## config.mk

```make
export PLATFORM = ihp-sg13g2
export DESIGN_NAME = seg7_ctrl
export DESIGN_NICKNAME = d
export VERILOG_FILES = /design/src/rtl/seg7_ctrl_pkg.sv /design/src/rtl/seg7_clkgen.sv /design/src/rtl/seg7_ctrl.sv
export SDC_FILE = /design/constraint.sdc
export NUM_CORES = 1
export LEC_CHECK = 0
export ABC_AREA = 1
export ABC_CLOCK_PERIOD_IN_PS = 1600
export BUFFER_PORTS_ARGS = -buffer_cell sg13g2_buf_2
export CORE_MARGIN = 18
export CORE_UTILIZATION = 55
export DETAILED_ROUTE_END_ITERATION = 8
export PLACE_DENSITY = 0.81
export SLEW_MARGIN = 20
export SYNTH_ARGS = -nofsm -noshare
export SYNTH_HDL_FRONTEND = slang
export SYNTH_SLANG_ARGS = --single-unit
```

## constraint.sdc

```tcl
create_clock -name clk -period 1.6 [get_ports clk]
set_input_delay 0.08 -clock clk [delete_from_list [all_inputs] [get_ports clk]]
set_output_delay 0.08 -clock clk [all_outputs]
set_load 0.05 [all_outputs]
```

## src/rtl/seg7_ctrl_pkg.sv

```systemverilog
// Shared register map, CTRL field positions and divider defaults for the
// seven-segment control stage.
package seg7_ctrl_pkg;

    typedef enum logic [1:0] {
        ADDR_DATA   = 2'd0,
        ADDR_CTRL   = 2'd1,
        ADDR_STATUS = 2'd2,
        ADDR_RSVD   = 2'd3
    } reg_addr_e;

    localparam int CTRL_POINT_LSB    = 0;
    localparam int CTRL_EN_LSB       = 8;
    localparam int CTRL_BLINK_EN_BIT = 16;
    localparam int STATUS_PHASE_BIT  = 16;

    localparam int SCAN_DIV_DEFAULT  = 50000;
    localparam int BLINK_DIV_DEFAULT = 500;

    function automatic logic [31:0] be_merge(input logic [31:0] old_v,
                                             input logic [31:0] new_v,
                                             input logic [3:0]  be);
        logic [31:0] res;
        res = old_v;
        for (int i = 0; i < 4; i++)
            if (be[i]) res[i*8 +: 8] = new_v[i*8 +: 8];
        return res;
    endfunction

endpackage

```

## src/rtl/seg7_clkgen.sv

```systemverilog
// Scan clock divider with commit strobe (the scan_clk falling edge) and the
// blink half-period counter that advances once per commit.
module seg7_clkgen #(
    parameter int SCAN_DIV  = 50000,
    parameter int BLINK_DIV = 500
) (
    input  logic clk,
    input  logic rst_n,
    output logic scan_clk,
    output logic commit,
    output logic blink_phase
);

    localparam int CW = $clog2(SCAN_DIV);
    localparam int BW = (BLINK_DIV > 1) ? $clog2(BLINK_DIV) : 1;
    localparam logic [CW-1:0] HALF_LAST  = CW'(SCAN_DIV / 2 - 1);
    localparam logic [CW-1:0] SCAN_LAST  = CW'(SCAN_DIV - 1);
    localparam logic [BW-1:0] BLINK_LAST = BW'(BLINK_DIV - 1);

    logic [CW-1:0] scan_cnt;
    logic [BW-1:0] blink_cnt;

    // High on the cycle whose closing edge drops scan_clk.
    assign commit = (scan_cnt == SCAN_LAST);

    always_ff @(posedge clk or negedge rst_n) begin
        if (!rst_n) begin
            scan_cnt    <= '0;
            scan_clk    <= 1'b0;
            blink_cnt   <= '0;
            blink_phase <= 1'b0;
        end else begin
            scan_cnt <= commit ? '0 : scan_cnt + CW'(1);
            if (commit || scan_cnt == HALF_LAST)
                scan_clk <= ~scan_clk;
            if (commit) begin
                if (blink_cnt == BLINK_LAST) begin
                    blink_cnt   <= '0;
                    blink_phase <= ~blink_phase;
                end else begin
                    blink_cnt <= blink_cnt + BW'(1);
                end
            end
        end
    end

endmodule

```

## src/rtl/seg7_ctrl.sv

```systemverilog
// Bus-facing register block for the 8-digit scanner: CPU shadow registers,
// plus output registers that only change on the scan_clk falling edge.
module seg7_ctrl
    import seg7_ctrl_pkg::*;
#(
    parameter int DIGITS    = 8,
    parameter int SCAN_DIV  = SCAN_DIV_DEFAULT,
    parameter int BLINK_DIV = BLINK_DIV_DEFAULT
) (
    input  logic                  clk,
    input  logic                  rst_n,
    input  logic                  req,
    input  logic                  we,
    input  logic [1:0]            addr,
    input  logic [31:0]           wdata,
    input  logic [3:0]            be,
    output logic                  ack,
    output logic [31:0]           rdata,
    output logic                  scan_clk,
    output logic [DIGITS*4-1:0]   data,
    output logic [DIGITS-1:0]     point,
    output logic [DIGITS-1:0]     en,
    output logic                  blink
);

    logic                commit;
    logic                blink_phase;
    logic [DIGITS*4-1:0] sh_data;
    logic [DIGITS-1:0]   sh_point;
    logic [DIGITS-1:0]   sh_en;
    logic                sh_blink_en;
    logic [15:0]         frame_cnt;
    logic [2:0]          digit_cnt;
    logic [31:0]         rd_mux;

    seg7_clkgen #(
        .SCAN_DIV  (SCAN_DIV),
        .BLINK_DIV (BLINK_DIV)
    ) u_clkgen (
        .clk         (clk),
        .rst_n       (rst_n),
        .scan_clk    (scan_clk),
        .commit      (commit),
        .blink_phase (blink_phase)
    );

    always_comb begin
        rd_mux = '0;
        case (reg_addr_e'(addr))
            ADDR_DATA:   rd_mux = sh_data;
            ADDR_CTRL:   rd_mux = {15'b0, sh_blink_en, sh_en, sh_point};
            ADDR_STATUS: rd_mux = {15'b0, blink_phase, frame_cnt};
            default:     rd_mux = '0;
        endcase
    end

    // Handshake: a req sampled on one edge is answered by ack on the next
    // cycle for exactly one cycle, no backpressure; rdata carries the
    // pre-edge register value with that ack and is 0 otherwise.
    always_ff @(posedge clk or negedge rst_n) begin
        if (!rst_n) begin
            ack         <= 1'b0;
            rdata       <= '0;
            sh_data     <= '0;
            sh_point    <= '0;
            sh_en       <= '0;
            sh_blink_en <= 1'b0;
            data        <= '0;
            point       <= '0;
            en          <= '0;
            blink       <= 1'b0;
            frame_cnt   <= '0;
            digit_cnt   <= '0;
        end else begin
            ack   <= req;
            rdata <= '0;
            if (req && we) begin
                case (reg_addr_e'(addr))
                    ADDR_DATA: sh_data <= be_merge(sh_data, wdata, be);
                    ADDR_CTRL: begin
                        if (be[0]) sh_point    <= wdata[CTRL_POINT_LSB +: 8];
                        if (be[1]) sh_en       <= wdata[CTRL_EN_LSB +: 8];
                        if (be[2]) sh_blink_en <= wdata[CTRL_BLINK_EN_BIT];
                    end
                    default: ;
                endcase
            end else if (req) begin
                rdata <= rd_mux;
            end
            // Commit copies the pre-write shadow; a same-cycle write waits a period.
            if (commit) begin
                data      <= sh_data;
                point     <= sh_point;
                en        <= sh_en;
                blink     <= blink_phase & sh_blink_en;
                digit_cnt <= digit_cnt + 3'd1;
                if (digit_cnt == 3'(DIGITS - 1))
                    frame_cnt <= frame_cnt + 16'd1;
            end
        end
    end

endmodule

```

Word level (Yosys, flattened, before mapping)
Index checks and enable logic that the tools add are counted.
Widths: inputs -> output; s select.

storage, ports and cells
  bits in registers = 177
  output and inout port bits = 83

operators by class
  add/subtract/negate cells = 4
  equal/unequal tests = 6
  multiplexer cells = 5
  bitwise logic cells = 3
  reductions and logical operators = 12

operators with widths
  operator               count
  $pmux 32 s3            1
  $mux 32                2
  $add 16x1->16 const B  2
  $reduce_and 3->1       7
  $eq 16x15->1 const B   1
  $eq 16x16->1 const B   1
  $mux 16                1
  $add 9x1->9 const B    1
  $eq 9x9->1 const B     1
  $mux 9                 1
  $reduce_and 2->1       2
  $add 3x1->3 const B    1
  $eq 3x3->1 const B     1
  $eq 2x1->1 const B     1
  $eq 2x2->1 const B     1
  $logic_not 2->1        1
  $not 1->1              2
  $and 1x1->1            1
  $logic_and 1x1->1      1
  $logic_or 1x1->1       1

Depth between registers and ports, before layout
Gate-level depths: netlist (run 1).

  depth after elaboration = 4
  mapped depth = 12

By module
From an unflattened synthesis (run 1), not the netlist that was laid out.

second synthesis, totals
  cell total of the unflattened synthesis = 641
  area total of the unflattened synthesis = 12943.3 sq um

by module, submodules not included
  module       times used  cells each  area each (sq um)  sequential area each (sq um)
  seg7_ctrl    1           504         10640.8            7348.3
  seg7_clkgen  1           137         2302.5             1322.7

Worst setup path after synthesis (run 1)
No wires, ideal clock.

  kind = flip-flop to flip-flop
  start = register u_clkgen.scan_cnt[0]
  end = register frame_cnt[11]
  library setup time = 123 ps
  arrival = 1226 ps
  data required time = 1477 ps
  slack = 252 ps
  cell stages (with the launch flop) = 13
  path buffers = 2
  cell sequence = dfrbpq_1 -> nand2_2 -> nor2b_2 -> nand2_2 -> inv_1 -> nand3_1 -> buf_2 -> inv_2 -> nand4_1 -> buf_2 -> nor3_1 -> nand2_1 -> xnor2_1

between the ends
  cells in the longest elaborated chain, start to end = 2

ends and longest elaborated chain
  what                        RTL line           text
  start: declaration          seg7_clkgen.sv:20  logic [CW-1:0] scan_cnt;
  start signal: assignment    seg7_clkgen.sv:33  scan_cnt <= commit ? '0 : scan_cnt + CW'(1);
  $eq 16x16->1                seg7_clkgen.sv:24  assign commit = (scan_cnt == SCAN_LAST);
  $reduce_and 2->1 (no line)  -
  end signal: assignment      seg7_ctrl.sv:98    frame_cnt <= frame_cnt + 16'd1;
  end: declaration            seg7_ctrl.sv:32    logic [15:0] frame_cnt;

Every way passes these cells.
A chain may end at the register's enable or synchronous reset.

Worst setup path after layout (run 1)
  start = input addr[1]
  end = register sh_data[30]

between the ends
  cells in the longest elaborated chain, start to end = 2

ends and longest elaborated chain
  what                        RTL line         text
  start: declaration          seg7_ctrl.sv:14  input logic [1:0] addr,
  $logic_not 2->1             seg7_ctrl.sv:78  case (reg_addr_e'(addr))
  $reduce_and 3->1 (no line)  -
  end signal: assignment      seg7_ctrl.sv:79  ADDR_DATA: sh_data <= be_merge(sh_data, wdata, be);
  end: declaration            seg7_ctrl.sv:28  logic [DIGITS*4-1:0] sh_data;

Every way passes these cells.

==> results.cfg, run 1 <==
[critical_path]
required_ns = 1.85
cpMaxStageDelayCell = nand4_1
crit_path_start_kind = input pin
path_class = input pin to register
endpoint_kind = register
slowest_delay_ns = 0.41
worstPathArrival_ns = 1.80
cp_cell_sequence = dlygate4sd3_1 > buf_2 > nor2_1 > nand4_1 > nor2_1 > a21oi_1 > dlygate4sd3_1
cp.buffers_inverters = 3
cpLargestDelayFamily = buffers and inverters
cp_max_fo = 7

[logic_synthesis]
synth_top_area_share_pct = 66.66
ys_seq_area_share_pct = 66.66
synth-seq-cells = 177
yosysTopAreaCell = dfrbpq_1
syn-num-nets = 691
synth_area_sq_um = 13010
synth_ff_type = dfrbpq_1
post-synth-top-count-cell = dfrbpq_1
syn-instance-count = 649
ys_warn_count = 1
synth_cell_types = 27
netlist_top_cells_count = 177 x dfrbpq_1, 76 x nand2_1, 68 x inv_1
avgSynthCellArea_sq_um = 20.05
yosys-top-cells-area = dfrbpq_1 67%, mux2_1 4.6%, nand2_1 4.2%

[global_routing]
grt_pass1_wl_mm = 40.60
grt_pass1_vias = 5801
grt_usage_pct = 9.738
antenna_found_initial = 0
grt_remaining_overflow = 0
grt_max_degree = 17

[power]
total_power_mw = 11.34
vdd_drop_max_uv = 12030
p_per_area_nw_per_um2 = 672.9
leakage_nw = 539.6

[cts]
htree_levels = 5
cts.sinks = 177
clock_latency_ns = 0.37
numCtsBuffers = 49
cts_tree = built
clkSlewWorstSetupHoldPaths_ns = 0.03
cts_root_buf = buf_8
cts_buffer_depth = 3

[die]
die_area_sq_um = 36020
fp.dieH_um = 189.8
rows = 40
initial_utilization_pct = 56.19
ios = 125
chipWidth_um = 189.8
core_sq_um = 23150
nWellTaps = 0

[hold_path]
hp-class = input pin to register

[sta]
min_period_ns = 1.548
clock.fmax_mhz = 646.1
skew_ns = 0.006592
setup_tns_ns = 0
drv_slew = 0
final_hold_viol_count = 0
tightest_slew_ns = 0.3796
setup_slack_ns = 0.05227
min_period_over_period_pct = 96.73
relSlewSlack_pct = 84.86
hold_slack_ns = 0.01794
drv_fanout = 1
rsz0062_at_grt = yes
setup_viol = 0

[placed_design]
pre_cts_slack_ns = 0.02269
place_congestion = 0.5131
dpl-instance-area_sq_um = 14450
port-buffer-count = 124
dp_hpwl_mm = 18.21

[layout]
fillers = 909
drive_gt1_share_pct = 21.60
fin_area_sq_um = 16850
nNetsFinal = 964
area_growth_pct = 29.55
multi_input_area_sq_um = 3781
diodes = 0
regArea_sq_um = 8675

[routing]
metal2_length_mm = 15.33
first_iter_violations = 485
vias_per_cell = 6.102
dr.pass1.iters = 5
drc = 0
vias = 5705
wl_mm = 26.63
post_drt_wl_per_cell_um = 28.48
wl_metal3_mm = 10.34
postRouteAntennaNets = 0
wl_metal4_um = 957

[outcome]
status = finished, violations left
violations = max-fanout violations

[flow_run]
maxCapViolations = 0
[path summary, 6_finish.rpt]
path,startpoint,end,slack [ns],cells past startpoint
worst max-delay path,addr[1],sh_data[30]$_DFFE_PN0P_,0.05,7
worst max register to register,u_clkgen.scan_cnt[5]$_DFF_PN0_,frame_cnt[4]$_DFFE_PN0P_,0.06,10
min in group asynchronous,rst_n,point[5]$_DFFE_PN0P_,0.34,2
max in group asynchronous,rst_n,sh_point[0]$_DFFE_PN0P_,0.67,5
worst min register to register,u_clkgen.scan_cnt[0]$_DFF_PN0_,u_clkgen.scan_cnt[0]$_DFF_PN0_,0.26,1
worst min-delay path,addr[0],rdata[13]$_DFF_PN0_,0.02,4
[report_power, final]
part           switching (mW)  internal, mW
sequential              0.115          6.31
combinational           0.294         0.201
clock                    1.43          2.99
[cell type report]
class	count	area share (%)
Clock buffer	49	8.925
Sequential cell	177	51.47
Clock inverter	15	0.4844
Inverter	70	2.282
Multi-Input combinational cell	372	22.44
Timing Repair Buffer	252	14.40
[what timing repair did]
action | in CTS | in global routing
gates resized for setup | 0 | 13
endpoints found under the setup margin | 3 | 29
hold endpoints to repair | 54 | 0
setup buffers | 3 | 14
hold buffers | 39 | 0
pin swaps | 2 | 11
[sequential cells by signal, indices dropped and copies added (netlist names), 9 cells and up]
name and flops:
rdata 32, u_clkgen.scan_cnt 16, sh_data 32, u_clkgen.blink_cnt 9, data 32, frame_cnt 16
[metal layers]
metal | vias to the layer above | part of all wire, % | track usage, %
Metal5 | - | 0 | 0
Metal4 | 0 | 3.6 | 0.09935
Metal3 | 169 | 39 | 13.55
Metal2 | 2657 | 58 | 26.90
Metal1 | 2879 | - | -
[placed cells by master (no fill, tap or decap), types with 20 or more instances in the layout]
cell type	instances
a21oi_1	40
buf_1	81
buf_2	131
buf_8	33
dfrbpq_1	175
dlygate4sd3_1	39
inv_1	83
mux2_1	33
nand2_1	72
nand3_1	23
nor2_1	37
nor3_1	29
o21ai_1	52
xnor2_1	20
[logic make-up after synthesis]
logic type	count (synthesis)	share of synthesized area, %
simple gates	201	12.97
flops	177	66.66
compound gates	111	8.085
buf+inv	100	4.672
mux	33	4.603
xor+xnor	27	3.013
[stage by stage]
| stage | std cells | utilization [%] |
|---|---|---|
| finish | 935 | 72.80 |
| global route | 935 | 72.80 |
| CTS | 921 | 72.10 |
| detailed placement | 815 | 62.40 |
| global placement | 815 | 62.40 |
| floorplan | 649 | - |
[worst reg2reg max path, stage by stage, from the launching register on]
cell	delay, ns
dfrbpq_1	0.20
inv_1	0.08
nand2_1	0.12
nor4_2	0.12
nand3_1	0.20
inv_2	0.06
nand4_1	0.18
buf_2	0.18
inv_1	0.10
nand2_1	0.08
xnor2_1	0.11
Note: power is estimated with default switching activity, not from simulation.
==> inputs of run 2 (changes only) <==
--- a/config.mk
+++ b/config.mk
@@ -6,12 +6,12 @@
 export NUM_CORES = 1
 export LEC_CHECK = 0
 export ABC_AREA = 1
-export ABC_CLOCK_PERIOD_IN_PS = 1600
+export ABC_CLOCK_PERIOD_IN_PS = 1300
 export BUFFER_PORTS_ARGS = -buffer_cell sg13g2_buf_2
 export CORE_MARGIN = 18
-export CORE_UTILIZATION = 55
+export CORE_UTILIZATION = 50
 export DETAILED_ROUTE_END_ITERATION = 8
-export PLACE_DENSITY = 0.81
+export PLACE_DENSITY = 0.77
 export SLEW_MARGIN = 20
 export SYNTH_ARGS = -nofsm -noshare
 export SYNTH_HDL_FRONTEND = slang
==> constraint.sdc (replaced) <==
create_clock -name clk -period 1.3 [get_ports clk]
set_input_delay 0.065 -clock clk [delete_from_list [all_inputs] [get_ports clk]]
set_output_delay 0.065 -clock clk [all_outputs]
set_load 0.05 [all_outputs]
==> results.cfg, run 2 (synthesis gave the netlist of run 1 again) <==
[sta]
tightest_slew_ns = 0.2778
drv_slew = 0
min_period_over_period_pct = 106.8
relSlewSlack_pct = 88.92
drv_fanout = 1
setup_slack_ns = -0.08865
setup_viol = 10
setup_tns_ns = -0.4957
skew_ns = 0.007269
rsz0062_at_grt = yes
clock.fmax_mhz = 720.1
final_hold_viol_count = 0
min_period_ns = 1.389

[routing]
first_iter_violations = 288
vias = 5881
postRouteAntennaNets = 0
dr.pass1.iters = 5
post_drt_wl_per_cell_um = 27.19
wl_mm = 26.70
drc = 0
vias_per_cell = 5.989

[die]
die_area_sq_um = 38930
initial_utilization_pct = 50.96
core_sq_um = 25530
nWellTaps = 0
chipWidth_um = 197.3
ios = 125
fp.dieH_um = 197.3
rows = 42

[layout]
final_cell_mix = 167 x dfrbpq_1, 145 x buf_2, 102 x buf_1, 73 x inv_1, 69 x nand2_1
top_regs = data (32), rdata (32), sh_data (32)
fillers = 1091
nNetsFinal = 1011
fin_area_sq_um = 17470
diodes = 0
finish.utilization_pct = 68.45
area_growth_pct = 34.32
drive_gt1_share_pct = 26.37
final_common_cell = dfrbpq_1

[global_routing]
grt_max_degree = 17
grt_pass1_wl_mm = 40.85
grt_usage_pct = 9.047
grt_pass1_vias = 5931
antenna_found_initial = 0
grt_remaining_overflow = 0

[critical_path]
cpMaxStageDelayCell = dfrbpq_2
reg2regPathDepth = 11
cpLargestDelayFamily = simple AND/OR/NAND/NOR gates
required_ns = 1.54
cp_max_fo = 4
path_common_cell = buf_1
cp.buffers_inverters = 5
cp.depth = 11
worstPathArrival_ns = 1.63
crit_path_start_kind = register
slowest_delay_ns = 0.18
path_class = register to register
cp_cell_sequence = inv_2 > nand3b_1 > buf_1 > nor3_1 > nand2_2 > buf_4 > nor4_2 > buf_1 > buf_1 > nor2_1 > nor3_2
endpoint_kind = register

[cts]
cts.sinks = 177
numCtsBuffers = 49
cts_buffer_depth = 3
htree_levels = 5
cts_tree = built
clkSlewWorstSetupHoldPaths_ns = 0.03
clock_latency_ns = 0.37
cts_root_buf = buf_8

[hold_path]
hp-class = input pin to register
min_path_cells = 3

[placed_design]
pre_cts_slack_ns = -0.09188
port-buffer-count = 124
dpl-instance-area_sq_um = 14760
place_congestion = 0.5221
dp_hpwl_mm = 18.81

[power]
p_per_area_nw_per_um2 = 797.4
leakage_nw = 654.7
total_power_mw = 13.93
vdd_drop_max_uv = 12120

[flow_run]
maxCapViolations = 0

[outcome]
violations = max-fanout violations, negative setup slack
status = finished, violations left
run 2: changes by cell type in the layout (fill, tap and decap cells not counted), moves of 3 or more:
cell | previous run | this run
nand2_1 | 72 | 69
inv_2 | 2 | 9
inv_1 | 83 | 73
nand2_2 | 7 | 10
nor2_1 | 37 | 33
dfrbpq_1 | 175 | 167
nor3_1 | 29 | 25
buf_8 | 33 | 38
buf_4 | 1 | 8
nor2_2 | 2 | 6
dfrbpq_2 | 2 | 10
nor3_2 | 4 | 8
buf_1 | 81 | 102
buf_2 | 131 | 145
run 2: report_power, final:
group / internal (mW) / total [mW] / switching, mW
clock: 3.68 / 5.42 / 1.74
sequential: 7.77 / 7.91 / 0.137
combinational: 0.240 / 0.605 / 0.365
run 2: what timing repair did:
item	CTS	global route
gates resized for setup	20	46
hold buffers	39	0
pin swaps	12	18
setup buffers	18	14
setup endpoints to repair	35	67
endpoints found under the hold margin	54	0
run 2: final cells by class:
cell class / count / area [sq um] / share of cell area (%)
inverters: 70 / 420.9 / 2.409
multi-input cells: 372 / 3852 / 22.04
clock inverters: 15 / 81.65 / 0.4672
flip-flops and latches: 177 / 8689 / 49.72
repair buffers: 299 / 2927 / 16.75
clock buffers: 49 / 1504 / 8.608
run 2: worst paths after layout:
| path | startpoint | to | slack (ns) |
|---|---|---|---|
| min in group asynchronous | rst_n | sh_data[3]$_DFFE_PN0P_ | 0.30 |
| max | u_clkgen.scan_cnt[13]$_DFF_PN0_ | u_clkgen.blink_cnt[7]$_DFFE_PN0P_ | -0.09 |
| max reg2reg | u_clkgen.scan_cnt[13]$_DFF_PN0_ | u_clkgen.blink_cnt[7]$_DFFE_PN0P_ | -0.09 |
| min reg2reg | u_clkgen.scan_cnt[2]$_DFF_PN0_ | u_clkgen.scan_cnt[2]$_DFF_PN0_ | 0.28 |
| min | we | rdata[7]$_DFF_PN0_ | 0.05 |
| max in group asynchronous | rst_n | sh_data[19]$_DFFE_PN0P_ | 0.46 |
run 2: layer usage:
layer / vias up / wire length, um / global-route usage (%)
Metal1: 2964 / - / -
Metal2: 2715 / 14810 / 24.46
Metal3: 199 / 10610 / 12.91
Metal4: 3 / 1236 / 0.1829
Metal5: - / 45 / 0
run 2: per-stage QoR:
step	instances	hold WS, ns
2_1_floorplan	649	0.09723
3_3_place_gp	850	0.1757
3_5_place_dp	850	0.1772
4_1_cts	971	0.02650
5_1_grt	982	0.04592
6_report	982	0.04596
run 2: worst reg2reg max path, stage by stage, from the launching register on:
cell and delay [ns]:
dfrbpq_2 0.18, inv_2 0.03, nand3b_1 0.12, buf_1 0.10, nor3_1 0.14, nand2_2 0.10, buf_4 0.10, nor4_2 0.17
buf_1 0.11, buf_1 0.08, nor2_1 0.05, nor3_2 0.09
==> inputs of run 3 (changes only) <==
--- a/config.mk
+++ b/config.mk
@@ -6,12 +6,12 @@
 export NUM_CORES = 1
 export LEC_CHECK = 0
 export ABC_AREA = 1
-export ABC_CLOCK_PERIOD_IN_PS = 1300
+export ABC_CLOCK_PERIOD_IN_PS = 1200
 export BUFFER_PORTS_ARGS = -buffer_cell sg13g2_buf_2
 export CORE_MARGIN = 18
-export CORE_UTILIZATION = 50
+export CORE_UTILIZATION = 40
 export DETAILED_ROUTE_END_ITERATION = 8
-export PLACE_DENSITY = 0.77
+export SKIP_LAST_GASP = 1
 export SLEW_MARGIN = 20
 export SYNTH_ARGS = -nofsm -noshare
 export SYNTH_HDL_FRONTEND = slang
==> constraint.sdc (replaced) <==
create_clock -name clk -period 1.2 [get_ports clk]
set_input_delay 0.06 -clock clk [delete_from_list [all_inputs] [get_ports clk]]
set_output_delay 0.06 -clock clk [all_outputs]
set_load 0.05 [all_outputs]
==> results.cfg, run 3 (synthesis gave the netlist of run 1 again) <==
[outcome]
status = finished, violations left
violations = max-fanout violations, negative setup slack

[die]
initial_utilization_pct = 40.68
rows = 47
core_sq_um = 31980
nWellTaps = 0
chipWidth_um = 216.3
ios = 125
fp.dieH_um = 216.3
die_area_sq_um = 46800

[global_routing]
grt_usage_pct = 7.242
grt_remaining_overflow = 0
grt_max_degree = 17
grt_pass1_wl_mm = 39.81
grt_pass1_vias = 5948
antenna_found_initial = 0

[routing]
postRouteAntennaNets = 0
dr.pass1.iters = 4
post_drt_wl_per_cell_um = 24.99
vias_per_cell = 5.583
wl_mm = 25.29
vias = 5650
drc = 0
first_iter_violations = 173

[sta]
drv_slew = 0
setup_slack_ns = -0.07876
clock.fmax_mhz = 782.0
setup_tns_ns = -0.8103
skew_ns = 0.01328
tightest_slew_ns = 0.2253
drv_fanout = 1
setup_viol = 21
final_hold_viol_count = 0
relSlewSlack_pct = 91.02
rsz0062_at_grt = yes
min_period_over_period_pct = 106.6
min_period_ns = 1.279

[power]
leakage_nw = 1032
p_per_area_nw_per_um2 = 851.9
total_power_mw = 15.09
vdd_drop_max_uv = 33030

[layout]
final_cell_mix = 172 x dfrbpq_1, 161 x buf_2, 118 x buf_1, 76 x inv_1, 72 x nand2_1
area_growth_pct = 36.18
fillers = 1647
drive_gt1_share_pct = 26.48
final_common_cell = dfrbpq_1
regArea_sq_um = 8680
multi_input_area_sq_um = 3874
diodes = 0
top_regs = data (32), rdata (32), sh_data (32)
nNetsFinal = 1041

[cts]
cts_root_buf = buf_8
cts.sinks = 177
cts_buffer_depth = 3
numCtsBuffers = 49
cts_tree = built
clkSlewWorstSetupHoldPaths_ns = 0.03
htree_levels = 5
clock_latency_ns = 0.38

[critical_path]
path_class = register to register
cp_cell_sequence = nand2_2 > nor2b_2 > nand2_2 > inv_1 > nand3_1 > inv_2 > nand4_1 > buf_4 > buf_1 > buf_1 > nor3_2 > xnor2_1
required_ns = 1.44
crit_path_start_kind = register
slowest_delay_ns = 0.18
cpLargestDelayFamily = simple AND/OR/NAND/NOR gates
cp_max_fo = 5
worstPathArrival_ns = 1.52
cp.buffers_inverters = 5
cpMaxStageDelayCell = dfrbpq_2
endpoint_kind = register

[placed_design]
place_congestion = 0.5390
pre_cts_slack_ns = -0.09967
dp_hpwl_mm = 18.54
port-buffer-count = 124

[hold_path]
hp-class = input pin to register

[flow_run]
maxCapViolations = 0
[run 3: cell types whose count changed in the layout (fill, tap and decap cells not counted), sizes merged]
cell	change
buf	+31
dlygate4sd3	-1
[run 3: layer usage]
metal	share of wire [%]	track usage, %	wire length, um
Metal5	0	0	0
Metal3	44	11.74	11170
Metal4	1.6	0.06532	410
Metal2	54	17.83	13710
[run 3: final timing paths]
| check | from | to | slack (ns) | depth (start not counted) |
|---|---|---|---|---|
| worst min-delay path | addr[1] | sh_point[6]$_DFFE_PN0P_ | 0.02 | 4 |
| worst max-delay path | u_clkgen.scan_cnt[1]$_DFF_PN0_ | frame_cnt[3]$_DFFE_PN0P_ | -0.08 | 12 |
| worst min register to register | u_clkgen.scan_clk$_DFFE_PN0P_ | u_clkgen.scan_clk$_DFFE_PN0P_ | 0.28 | 1 |
| min in group asynchronous | rst_n | en[2]$_DFFE_PN0P_ | 0.32 | 2 |
| max in group asynchronous | rst_n | rdata[4]$_DFF_PN0_ | 0.42 | 4 |
| worst max register to register | u_clkgen.scan_cnt[1]$_DFF_PN0_ | frame_cnt[3]$_DFFE_PN0P_ | -0.08 | 12 |
[run 3: repair_timing]
item,CTS,global route
pin swaps,10,13
setup buffers,44,7
resized for setup,27,29
setup endpoints to repair,62,85
endpoints found under the hold margin,52,0
hold buffers,38,0
[run 3: tightest hold or removal path, cell delays in order]
cell and delay [ns]:
buf_2 0.07, nor2_1 0.09, nand2_1 0.08, o21ai_1 0.05
[run 3: area by class of cell]
cell class,instances,share of cell area (%)
clock buffer,49,8.490
clock inverter,15,0.4609
inverter,70,2.263
multi-input combinational,372,21.87
sequential,177,49.00
timing repair buffer,329,17.92
[run 3: per-stage QoR]
step           instance area, sq um  hold slack [ns]  utilization (%)  std cells
2_1_floorplan                 13060          0.09223                -        649
4_1_cts                       17630          0.02253            55.13       1019
5_1_grt                       17720          0.04957            55.40       1012
3_5_place_dp                  15010           0.1717            46.93        875
6_report                      17720          0.02359            55.40       1012
3_3_place_gp                  15010           0.1691            46.93        875
[run 3: power breakdown]
group | internal, mW | total [mW] | switching (mW)
registers | 8.42 | 8.56 | 0.138
logic | 0.279 | 0.657 | 0.378
clock network | 3.99 | 5.88 | 1.89
